[src/rtl/packet_read_adapter.sv]
// Packet read adapter: turns a CPU byte/half/word read of the packet buffer
// into one or two word reads. It bounds-checks the request against the
// packet length and returns the bytes right-justified and zero-extended.
module packet_read_adapter #(
  parameter int unsigned PACKET_BYTE_ADDR_WIDTH = 12,
  parameter int unsigned PACKET_ADDR_WIDTH      = PACKET_BYTE_ADDR_WIDTH - 2
) (
  input  logic                              clk,
  input  logic                              rst,
  input  logic                              rd_en,
  input  logic [PACKET_BYTE_ADDR_WIDTH-1:0] byte_addr,
  input  logic [1:0]                        transfer_sz,
  input  logic [31:0]                       packet_len,
  output logic                              mem_rd_en,
  output logic [PACKET_ADDR_WIDTH-1:0]      mem_addr,
  input  logic [31:0]                       mem_data,
  output logic [31:0]                       packet_data,
  output logic                              mem_ready,
  output logic                              oob,
  output logic                              busy
);

  localparam int unsigned BW = PACKET_BYTE_ADDR_WIDTH;
  localparam int unsigned AW = PACKET_ADDR_WIDTH;
  localparam int unsigned EW = 33;

  typedef enum logic [2:0] {
    IDLE    = 3'd0,
    ISSUE0  = 3'd1,
    ISSUE1  = 3'd2,
    CAPTURE = 3'd3,
    DONE    = 3'd4
  } state_t;

  state_t state, state_nx;

  // Request attributes latched on acceptance
  logic [1:0]  off_q;
  logic [2:0]  size_q;
  logic        span_q;
  logic [31:0] word0_q;

  // Decode of the incoming request
  logic [2:0]    req_size_c;
  logic [EW-1:0] req_end_c;
  logic [EW-1:0] addr_limit_c;
  logic          req_oob_c;
  logic          req_span_c;

  // Result assembly
  logic [63:0] pair_c;
  logic [63:0] shifted_c;
  logic [31:0] top_c;
  logic [5:0]  rsh_c;
  logic [31:0] result_c;

  // Request size in bytes; the illegal code is flagged separately
  always_comb begin
    req_size_c = 3'd4;
    case (transfer_sz)
      2'd0:    req_size_c = 3'd1;
      2'd1:    req_size_c = 3'd2;
      default: req_size_c = 3'd4;
    endcase
  end

  // Bounds and word-span checks, evaluated 33 bits wide so nothing wraps
  always_comb begin
    req_end_c    = EW'(byte_addr) + EW'(req_size_c);
    addr_limit_c = EW'(1) << BW;
    req_oob_c    = (transfer_sz == 2'd3)
                || (req_end_c > EW'(packet_len))
                || (req_end_c > addr_limit_c);
    req_span_c   = (3'(byte_addr[1:0]) + req_size_c) > 3'd4;
  end

  // Align {word0, word1-or-0}, keep the top size bytes, right-justify them
  always_comb begin
    pair_c    = span_q ? {word0_q, mem_data} : {mem_data, 32'h0};
    shifted_c = pair_c << {off_q, 3'b000};
    top_c     = shifted_c[63:32];
    rsh_c     = {3'd4 - size_q, 3'b000};
    result_c  = top_c >> rsh_c;
  end

  // State register
  always_ff @(posedge clk or posedge rst) begin
    if (rst) state <= IDLE;
    else     state <= state_nx;
  end

  // Next-state logic; rd_en only matters in IDLE
  always_comb begin
    state_nx = state;
    case (state)
      IDLE:    if (rd_en) state_nx = req_oob_c ? DONE : ISSUE0;
      ISSUE0:  state_nx = span_q ? ISSUE1 : CAPTURE;
      ISSUE1:  state_nx = CAPTURE;
      CAPTURE: state_nx = DONE;
      DONE:    state_nx = IDLE;
      default: state_nx = IDLE;
    endcase
  end

  // Latch request attributes and the first word of a spanning read
  always_ff @(posedge clk or posedge rst) begin
    if (rst) begin
      off_q   <= 2'd0;
      size_q  <= 3'd0;
      span_q  <= 1'b0;
      word0_q <= 32'h0;
    end else begin
      if (state == IDLE && rd_en) begin
        off_q  <= byte_addr[1:0];
        size_q <= req_size_c;
        span_q <= req_span_c;
      end
      if (state == ISSUE1) word0_q <= mem_data;
    end
  end

  // Buffer read port, registered from the next state
  always_ff @(posedge clk or posedge rst) begin
    if (rst) begin
      mem_rd_en <= 1'b0;
      mem_addr  <= '0;
    end else begin
      mem_rd_en <= (state_nx == ISSUE0) || (state_nx == ISSUE1);
      if (state == IDLE && state_nx == ISSUE0)
        mem_addr <= AW'(byte_addr[BW-1:2]);
      else if (state_nx == ISSUE1)
        mem_addr <= mem_addr + AW'(1);
    end
  end

  // CPU-side result, completion pulse and busy flag
  always_ff @(posedge clk or posedge rst) begin
    if (rst) begin
      packet_data <= 32'h0;
      oob         <= 1'b0;
      mem_ready   <= 1'b0;
      busy        <= 1'b0;
    end else begin
      mem_ready <= (state_nx == DONE);
      busy      <= (state_nx != IDLE);
      if (state == IDLE && state_nx == DONE) begin
        packet_data <= 32'h0;
        oob         <= 1'b1;
      end else if (state == CAPTURE) begin
        packet_data <= result_c;
        oob         <= 1'b0;
      end
    end
  end

endmodule

[config.mk]
export PLATFORM = asap7
export DESIGN_NAME = packet_read_adapter
export DESIGN_NICKNAME = d
export VERILOG_FILES = /design/src/rtl/packet_read_adapter.sv
export SDC_FILE = /design/constraint.sdc
export NUM_CORES = 1
export LEC_CHECK = 0
export BUFFER_PORTS_ARGS = -buffer_cell BUFx2_ASAP7_75t_R
export CAP_MARGIN = 10
export CORE_MARGIN = 1
export CORE_UTILIZATION = 53
export CORNER = BC
export DETAILED_ROUTE_END_ITERATION = 6
export MAX_ROUTING_LAYER = M5
export PLACE_DENSITY = 0.79
export SYNTH_ARGS = -nofsm -noshare
export SYNTH_HDL_FRONTEND = slang
export SYNTH_SLANG_ARGS = --single-unit
[constraint.sdc]
# times in ps, capacitances in fF
create_clock -name clk -period 314 [get_ports clk]
set_clock_uncertainty 10 [all_clocks]
set_input_delay 62.8 -clock clk [delete_from_list [all_inputs] [get_ports clk]]
set_output_delay 62.8 -clock clk [all_outputs]
set_load 3 [all_outputs]
==> results of run 1 <==
layout make-up:
cell class | count | share of cell area, %
multi-input combinational | 601 | 51.16
sequential | 86 | 26.05
timing repair buffer | 173 | 10.95
inverter | 134 | 4.694
tie | 86 | 3.005
tap | 104 | 2.423
clock buffer | 10 | 0.9202
clock inverter | 6 | 0.8037
sequential cells by signal, summed over array words and instances (netlist names):
name / count
busy: 1
mem_addr: 10
mem_rd_en: 1
mem_ready: 1
off_q: 2
oob: 1
packet_data: 32
size_q: 3
span_q: 1
state: 2
word0_q: 32
worst paths after layout:
check                                   to  slack (ps)  cells after the start
min                            word0_q[21]          12                      2
min in group clk               word0_q[29]          17                      2
max reg2reg                 packet_data[2]          17                     10
min reg2reg                     word0_q[4]          39                      2
max                         packet_data[2]          17                     10
max in group asynchronous  packet_data[19]         204                      3
through the flow:
stage | util (%) | worst slack [ps] | power, mW | TNS, ps | instance area (µm²)
after floorplan | - | -8.160 | 2.921 | -294.0 | 112.1
after global placement | 61.69 | -25.78 | 3.184 | -968.1 | 123.0
after detailed placement | 61.69 | -26.03 | 3.200 | -985.1 | 123.0
after CTS | 62.77 | 19.66 | 3.461 | 0 | 125.2
after global routing | 62.77 | 10.25 | 3.595 | 0 | 125.2
final | 62.77 | 17.25 | 3.470 | 0 | 125.2
power breakdown:
part           internal [mW]  leakage [nW]  switching, mW  total, mW
sequential             0.679          10.5          0.162      0.841
clock                  0.105          1.38          0.162      0.267
combinational           1.19          57.9           1.17       2.36
cell usage in the layout (no fill, tap or decap), types with 10 or more instances in the layout:
cell type	n
BUFx2	126
OAI22x1	13
XNOR2x2	19
OA21x2	66
OA211x2	51
OR2x2	19
TIEHIx1	86
INVx1	133
DFFASRHQNx1	86
AND4x1	10
BUFx3	40
AND2x2	61
OR3x1	47
AO221x1	18
AO32x1	26
AO22x1	12
AOI21x1	14
NOR2x1	11
AND3x1	12
NAND2x1	77
AO21x1	91
cells in the mapped netlist (4+ instances only):
library cell	n	area share (%)
AND4x1	10	0.95
OA31x2	4	0.81
DFFASRHQNx1	86	30
BUFx6f	4	0.54
OR5x1	5	0.54
AND3x1	12	0.97
NAND2x1	77	6.3
OR3x1	48	3.9
BUFx3	4	0.32
OAI21x1	6	0.65
XNOR2x2	19	2.8
OA211x2	51	5.5
AO32x1	26	2.8
NOR2x1	11	0.89
AOI21x1	14	1.5
BUFx2	59	4.0
INVx1	134	5.4
AO22x1	12	1.5
AO211x2	8	1.7
AO21x1	91	7.4
OA21x2	66	6.3
OR4x1	5	0.47
AO221x1	18	2.4
OR2x2	19	1.5
OAI22x1	13	1.8
AND2x2	61	5.0
logic make-up after synthesis:
| group | synth area share (%) |
|---|---|
| AOI/OAI and AO/OA | 34.51 |
| xor gates and xnor gates | 3.274 |
| adders and majority gates | 0.1218 |
| buffers and inverters | 10.40 |
| DFF | 30.25 |
| other | 0.04058 |
| and+or+nand+nor | 21.40 |
routing by layer:
metal | global-route usage, % | routed length [µm] | up-vias
M3 | 19.33 | 1052 | 629
M1 | - | - | 3424
M4 | 2.068 | 281 | 66
M7 | - | 0 | -
M5 | 2.348 | 57 | 0
M2 | 27.84 | 923 | 4798
M6 | - | 0 | 0
worst max-delay path: cells and delay by family, from the launching register on:
kind            cells  cell delay, ps
compound gates      6             129
flops               1              60
simple gates        3              53
buf+inv             1              35
==> flow_metrics.env, run 1 <==
export IMPL_path_cells="BUFx3, AND2x2, AO21x1, AO21x1, OR2x2, OA211x2, AO21x1, AO222x2, AND2x2, AO221x1"
export IMPL_ys_ff_latch=86
export IMPL_relSlewSlack_pct=65.08
export IMPL_nets=1172
export IMPL_fmax_mhz=3370
export IMPL_area_delta_synth_final_pct=16.14
export IMPL_total_leakage_power_nw=69.78
export IMPL_cts_setup_buffers=0
export IMPL_cp_max_fo=22
export IMPL_start_util_pct=54.05
export IMPL_gr_total_overflow=0
export IMPL_min_period_ps=296.7
export IMPL_hold_violations=0
export IMPL_grt_use_total_pct=13.69
export IMPL_grt_pass1_wl_mm=3.743
export IMPL_clockBufferDepth=2
export IMPL_synthArstFlopShare_pct=100.0
export IMPL_vias_per_cell=7.431
export IMPL_clk_pin_slew_ps=23
export IMPL_clkLatencyLatePin_ps=50
export IMPL_grt_pass1_vias=7761
export IMPL_crit_top_cell="AO21x1"
export IMPL_ys_types=41
export IMPL_hp_class="primary input to async pin"
export IMPL_syn_instance_count=890
export IMPL_port_buffers=126
export IMPL_numPlacedInstances=1184
export IMPL_drc=0
export IMPL_rows=52
export IMPL_critPathLaunch="off_q[0]"
export IMPL_hpwl_mm=1.820
export IMPL_tightest_slew_ps=111.7
export IMPL_grt_max_degree=45
export IMPL_num_vias=8917
export IMPL_critPathRequiredTime_ps=350
export IMPL_rsz0062_at_grt="no"
export IMPL_die_area_um2=264.4
export IMPL_synth_area_um2=107.8
export IMPL_die_w_um=16.26
export IMPL_crit_path_start_kind="flop"
export IMPL_yosys_warnings=1
export IMPL_register_area_um2=32.60
export IMPL_first_iter_violations=369
export IMPL_core_um2=199.4
export IMPL_drive_above_1_share_pct=39.42
export IMPL_tritoncts="done"
export IMPL_syn_area_per_cell_um2=0.1211
export IMPL_r2r_start="off_q[0]"
export IMPL_setup_violations=0
export IMPL_wl_mm=2.315
export IMPL_place_congestion=0.6289
export IMPL_max_cap_violations=0
export IMPL_cpMaxStageDelayCell="DFFASRHQNx1"
export IMPL_critPathMaxStageDelay_ps=60
export IMPL_arrival_ps=332
export IMPL_worst_setup_path_end_kind="flop"
export IMPL_holdBufCountCts=0
export IMPL_slew_violations=0
export IMPL_seq_area_frac_synth_pct=30.25
export IMPL_cts_sinks=86
export IMPL_status="completed"
export IMPL_synthFlopType="DFFASRHQNx1"
export IMPL_cts_buffers_inserted=9
export IMPL_multiInputGateArea_um2=64.04
export IMPL_n_fill_cell=1133
export IMPL_num_antenna_cells=0
export IMPL_io_pins=127
export IMPL_hold_ws_ps=12.50
export IMPL_die_h_um=16.26
export IMPL_post_cts_resized=0
export IMPL_post_drt_wl_per_cell_um=1.929
export IMPL_dr_pass1_iters=6
export IMPL_ant_nets=0
export IMPL_htreeDepth=3
export IMPL_cts_root_buf="BUFx4"
export IMPL_finalCritPeriodShare_pct=94.51
export IMPL_post_layout_nonfiller_instances=1200
export IMPL_cellPowerDensity_nw_per_um2=27720
export IMPL_crit_type="flop to flop"
export IMPL_ir_drop_uv=8049
Power figures use the tool's default switching activity.
==> run 2: changes to the inputs <==
- CORE_UTILIZATION: 53 -> 35
- PLACE_DENSITY: 0.79 -> not set
==> flow_metrics.env, run 2 (synthesis results as in run 1) <==
export IMPL_finalCritPeriodShare_pct=95.37
export IMPL_critPathLaunch="off_q[0]"
export IMPL_area_delta_synth_final_pct=17.09
export IMPL_clockBufferDepth=2
export IMPL_mostFrequentLayoutCells="133 x INVx1, 126 x BUFx2, 91 x AO21x1"
export IMPL_arrival_ps=336
export IMPL_worst_setup_path_end_kind="flop"
export IMPL_n_fill_cell=1601
export IMPL_drive_above_1_share_pct=39.31
export IMPL_num_vias=8796
export IMPL_hpwl_mm=1.948
export IMPL_cts_buffers_inserted=9
export IMPL_tritoncts="done"
export IMPL_setup_slack_ps=14.53
export IMPL_core_um2=302.3
export IMPL_total_leakage_power_nw=70.35
export IMPL_design_area_um2=126.2
export IMPL_place_congestion=0.6051
export IMPL_post_layout_nonfiller_instances=1222
export IMPL_start_util_pct=35.65
export IMPL_gr_total_overflow=0
export IMPL_grt_max_degree=87
export IMPL_combPwrFrac_pct=68.3
export IMPL_fmax_mhz=3339
export IMPL_r2r_worst_path_cells=9
export IMPL_tightest_slew_ps=181.9
export IMPL_nets=1170
export IMPL_hold_violations=0
export IMPL_die_w_um=19.55
export IMPL_grt_pass1_vias=7745
export IMPL_die_h_um=19.55
export IMPL_num_antenna_cells=0
export IMPL_report_power_total_mw=3.502
export IMPL_clk_pin_slew_ps=23
export IMPL_rsz0062_at_grt="no"
export IMPL_ir_drop_uv=6871
export IMPL_largestRegisters="packet_data x32, word0_q x32, mem_addr x10"
export IMPL_wl_mm=2.544
export IMPL_sw_frac_of_total_pct=43.02
export IMPL_relSlewSlack_pct=43.17
export IMPL_placed_area_um2=124.0
export IMPL_cellPowerDensity_nw_per_um2=27750
export IMPL_dr_wl_m3_mm=1.127
export IMPL_post_drt_wl_per_cell_um=2.082
export IMPL_slew_violations=0
export IMPL_postLayoutCoreUtil_pct=41.74
export IMPL_ant_nets=0
export IMPL_crit_path_end="packet_data[1]"
export IMPL_holdBufCountCts=0
export IMPL_tns_ps=0
export IMPL_crit_type="flop to flop"
export IMPL_die_area_um2=382.1
export IMPL_port_buffers=126
export IMPL_clkLatencyLatePin_ps=51
export IMPL_cp_max_fo=61
export IMPL_drc=0
export IMPL_place_ws_ps=-20.71
export IMPL_numPlacedInstances=1206
export IMPL_reg2reg_slack_ps=15
export IMPL_status="completed"
export IMPL_grt_pass1_wl_mm=3.991
export IMPL_rows=64
export IMPL_reg2reg_to="packet_data[1]"
export IMPL_p_int_mw=1.995
export IMPL_post_cts_resized=0
export IMPL_seqPwrFrac_pct=23.8
export IMPL_vias_per_cell=7.198
export IMPL_htreeDepth=3
export IMPL_hp_class="primary input to flop"
export IMPL_cts_setup_buffers=0
export IMPL_first_iter_violations=232
export IMPL_wl_m2_mm=1.156
export IMPL_setup_violations=0
export IMPL_top_layer="M5"
export IMPL_crit_path_start_kind="flop"
export IMPL_min_period_ps=299.5
export IMPL_dr_pass1_iters=4
export IMPL_switching_power_mw=1.507
export IMPL_critPathRequiredTime_ps=351
export IMPL_r2r_start="off_q[0]"
export IMPL_max_cap_violations=0
export IMPL_io_pins=127
export IMPL_route_m4_wl_um=207
export IMPL_final_common_cell="INVx1"
export IMPL_cts_root_buf="BUFx4"
export IMPL_power_frac_clock_pct=7.8
export IMPL_cts_sinks=86
export IMPL_hold_ws_ps=16.61
export IMPL_grt_use_total_pct=10.35
==> run 2: worst min-delay path by stage <==
| stage | startpoint | end | slack (ps) | cells past startpoint |
|---|---|---|---|---|
| 3_5_place_dp | word0_q[1] | word0_q[1] | 38 | 2 |
| 6_report | mem_data[12] | word0_q[12] | 17 | 2 |
| 4_1_cts | mem_data[7] | word0_q[7] | 14 | 2 |
| 2_1_floorplan | word0_q[0] | word0_q[0] | 37 | 2 |
| 3_3_place_gp | word0_q[4] | word0_q[4] | 38 | 2 |
| 5_1_grt | mem_data[12] | word0_q[12] | 13 | 2 |
==> run 2: per-layer routing <==
metal	GRT usage, %	vias up
M4	1.852	68
M6	-	0
M1	-	3420
M3	14.39	491
M7	-	-
M5	1.498	0
M2	21.16	4817
==> run 2: cell type report <==
cell class | instances | area (µm²) | area share [%]
Tie cell | 86 | 3.762 | 2.981
Clock inverter | 6 | 1.035 | 0.8203
Clock buffer | 10 | 1.152 | 0.9128
Inverter | 134 | 5.876 | 4.656
Multi-Input combinational cell | 601 | 64.04 | 50.75
Tap cell | 128 | 3.732 | 2.958
Timing Repair Buffer | 171 | 14.00 | 11.09
Sequential cell | 86 | 32.60 | 25.83
==> run 2: power by group through the flow <==
stage / logic (mW) / registers, mW / clock network [mW]
3_3_place_gp: 2.38 / 0.848 / 0
3_5_place_dp: 2.39 / 0.848 / 0
5_1_grt: 2.50 / 0.846 / 0.293
6_report: 2.39 / 0.834 / 0.275
4_1_cts: 2.39 / 0.834 / 0.280
2_1_floorplan: 2.09 / 0.831 / 0
==> run 2: critical path, cell delays in order, from the launching register on <==
cell and delay (ps):
DFFASRHQNx1 56, BUFx24 29, OA211x2 36, AO21x1 16, OR2x2 17, OA211x2 28, AO21x1 17, AO222x2 29
AND2x2 16, AO221x1 22
==> run 3: changes to the inputs <==
- CELL_PAD_IN_SITES_DETAIL_PLACEMENT: not set -> 1
- CELL_PAD_IN_SITES_GLOBAL_PLACEMENT: not set -> 1
- GPL_ROUTABILITY_DRIVEN: not set -> 0
- PLACE_DENSITY_LB_ADDON: not set -> 0.1
==> flow_metrics.env, run 3 (synthesis results as in run 1) <==
export IMPL_relSlewSlack_pct=60.86
export IMPL_power_frac_clock_pct=7.1
export IMPL_die_h_um=19.55
export IMPL_hpwl_mm=2.143
export IMPL_crit_type="flop to flop"
export IMPL_grt_pass1_wl_mm=4.357
export IMPL_start_util_pct=35.65
export IMPL_status="completed"
export IMPL_die_w_um=19.55
export IMPL_critPathTopFamily="compound AO/OA/AOI/OAI gates"
export IMPL_tns_ps=0
export IMPL_ant_nets=0
export IMPL_slew_violations=0
export IMPL_clkLatencyLatePin_ps=50
export IMPL_cts_sinks=86
export IMPL_cpMaxStageDelayCell="DFFASRHQNx1"
export IMPL_critPathRequiredTime_ps=351
export IMPL_cellPowerDensity_nw_per_um2=27670
export IMPL_vias_per_cell=7.237
export IMPL_post_layout_nonfiller_instances=1227
export IMPL_tritoncts="done"
export IMPL_drc=0
export IMPL_num_vias=8880
export IMPL_mostFrequentLayoutCells="133 x INVx1, 126 x BUFx2, 91 x AO21x1"
export IMPL_arrival_ps=335
export IMPL_cts_buffers_inserted=9
export IMPL_path_cells="BUFx3, AND2x2, AO21x1, AO21x1, OR2x2, OA211x2, AO21x1, AO222x2, AND2x2, AO221x1"
export IMPL_num_antenna_cells=0
export IMPL_first_iter_violations=248
export IMPL_dr_pass1_iters=4
export IMPL_cts_setup_buffers=0
export IMPL_n_fill_cell=2014
export IMPL_cts_root_buf="BUFx4"
export IMPL_die_area_um2=382.1
export IMPL_grt_pass1_vias=8202
export IMPL_fmax_mhz=3351
export IMPL_post_cts_resized=0
export IMPL_critPathBufInv=1
export IMPL_setup_violations=0
export IMPL_cp_max_fo=16
export IMPL_ir_drop_uv=5565
export IMPL_seqPwrFrac_pct=24.1
export IMPL_combPwrFrac_pct=68.8
export IMPL_p_int_mw=1.964
export IMPL_rsz0062_at_grt="no"
export IMPL_hold_ws_ps=13.99
export IMPL_crit_path_start_kind="flop"
export IMPL_port_buffers=126
export IMPL_switching_power_mw=1.523
export IMPL_post_drt_wl_per_cell_um=2.253
export IMPL_rows=64
export IMPL_htreeDepth=3
export IMPL_core_um2=302.3
export IMPL_hold_violations=0
export IMPL_gr_total_overflow=0
export IMPL_cp_num_cells=10
export IMPL_holdBufCountCts=0
export IMPL_final_common_cell="INVx1"
export IMPL_worst_setup_path_end_kind="flop"
export IMPL_total_leakage_power_nw=70.10
export IMPL_largestRegisters="packet_data x32, word0_q x32, mem_addr x10"
export IMPL_r2r_worst_path_cells=10
export IMPL_grt_use_total_pct=11.39
export IMPL_drive_above_1_share_pct=39.58
export IMPL_clockBufferDepth=2
export IMPL_crit_top_cell="AO21x1"
export IMPL_hp_class="primary input to async pin"
export IMPL_critPathMaxStageDelay_ps=66
export IMPL_clk_pin_slew_ps=22
export IMPL_wl_mm=2.764
export IMPL_area_delta_synth_final_pct=16.95
export IMPL_max_cap_violations=0
export IMPL_grt_max_degree=45
export IMPL_tightest_slew_ps=125.2
export IMPL_io_pins=127
export IMPL_finalCritPeriodShare_pct=95.02
export IMPL_min_period_ps=298.4
export IMPL_nets=1176
export IMPL_sw_frac_of_total_pct=43.67
export IMPL_numPlacedInstances=1212
## run 3: changes by cell type in the layout (fill, tap and decap cells not counted)
cell / previous run / this run
INVx4: 1 / 2
BUFx24: 1 / 0
BUFx6f: 9 / 12
BUFx3: 35 / 39
INVx3: 1 / 2
INVx5: 2 / 1
BUFx12: 1 / 0
CKINVDCx5p33: 1 / 0
## run 3: worst reg2reg max path, stage by stage (launching register included)
cell	delay, ps
DFFASRHQNx1	66
BUFx3	35
AND2x2	22
AO21x1	17
AO21x1	16
OR2x2	17
OA211x2	29
AO21x1	17
AO222x2	30
AND2x2	16
AO221x1	22
## run 3: final cells by class
class | count | area [µm²] | area share (%)
inverters | 134 | 5.876 | 4.662
tie cells | 86 | 3.762 | 2.984
multi-input cells | 601 | 64.04 | 50.80
flip-flops and latches | 86 | 32.60 | 25.86
repair buffers | 177 | 14.35 | 11.38
clock buffers | 9 | 0.9185 | 0.7287
clock inverters | 6 | 0.7727 | 0.6131
well taps | 128 | 3.732 | 2.961
## run 3: final timing paths
check	endpoint	startpoint	slack (ps)
max in group asynchronous	mem_addr[1]	rst	195
min in group clk	word0_q[5]	mem_data[5]	17
max reg2reg	packet_data[2]	off_q[0]	16
min reg2reg	word0_q[4]	word0_q[4]	38
min	word0_q[13]	rst	14
max	packet_data[2]	off_q[0]	16
## run 3: per-stage QoR
step	cell area [µm²]	util (%)	power (mW)	worst slack (ps)
floorplan	112.1	-	2.921	-8.160
global placement	124.4	41.13	3.248	-27.19
detailed placement	124.4	41.13	3.260	-29.55
CTS	126.0	41.69	3.504	14.46
global route	126.0	41.69	3.641	5.803
finish	126.0	41.69	3.487	15.62
## run 3: metal layers
layer	vias up	routed length (µm)	GRT usage [%]
M1	3431	-	-
M3	377	1198	15.37
M5	0	78	2.009
M2	4992	1347	24.04
M6	0	0	-
M4	80	140	1.455
M7	-	0	-
## run 3: power by group through the flow
stage                     Sequential [mW]  Combinational [mW]  Clock [mW]
after detailed placement            0.854                2.41           0
after floorplan                     0.831                2.09           0
final                               0.840                2.40       0.247
after global placement              0.854                2.39           0
after CTS                           0.842                2.41       0.252
after global routing                0.854                2.52       0.263
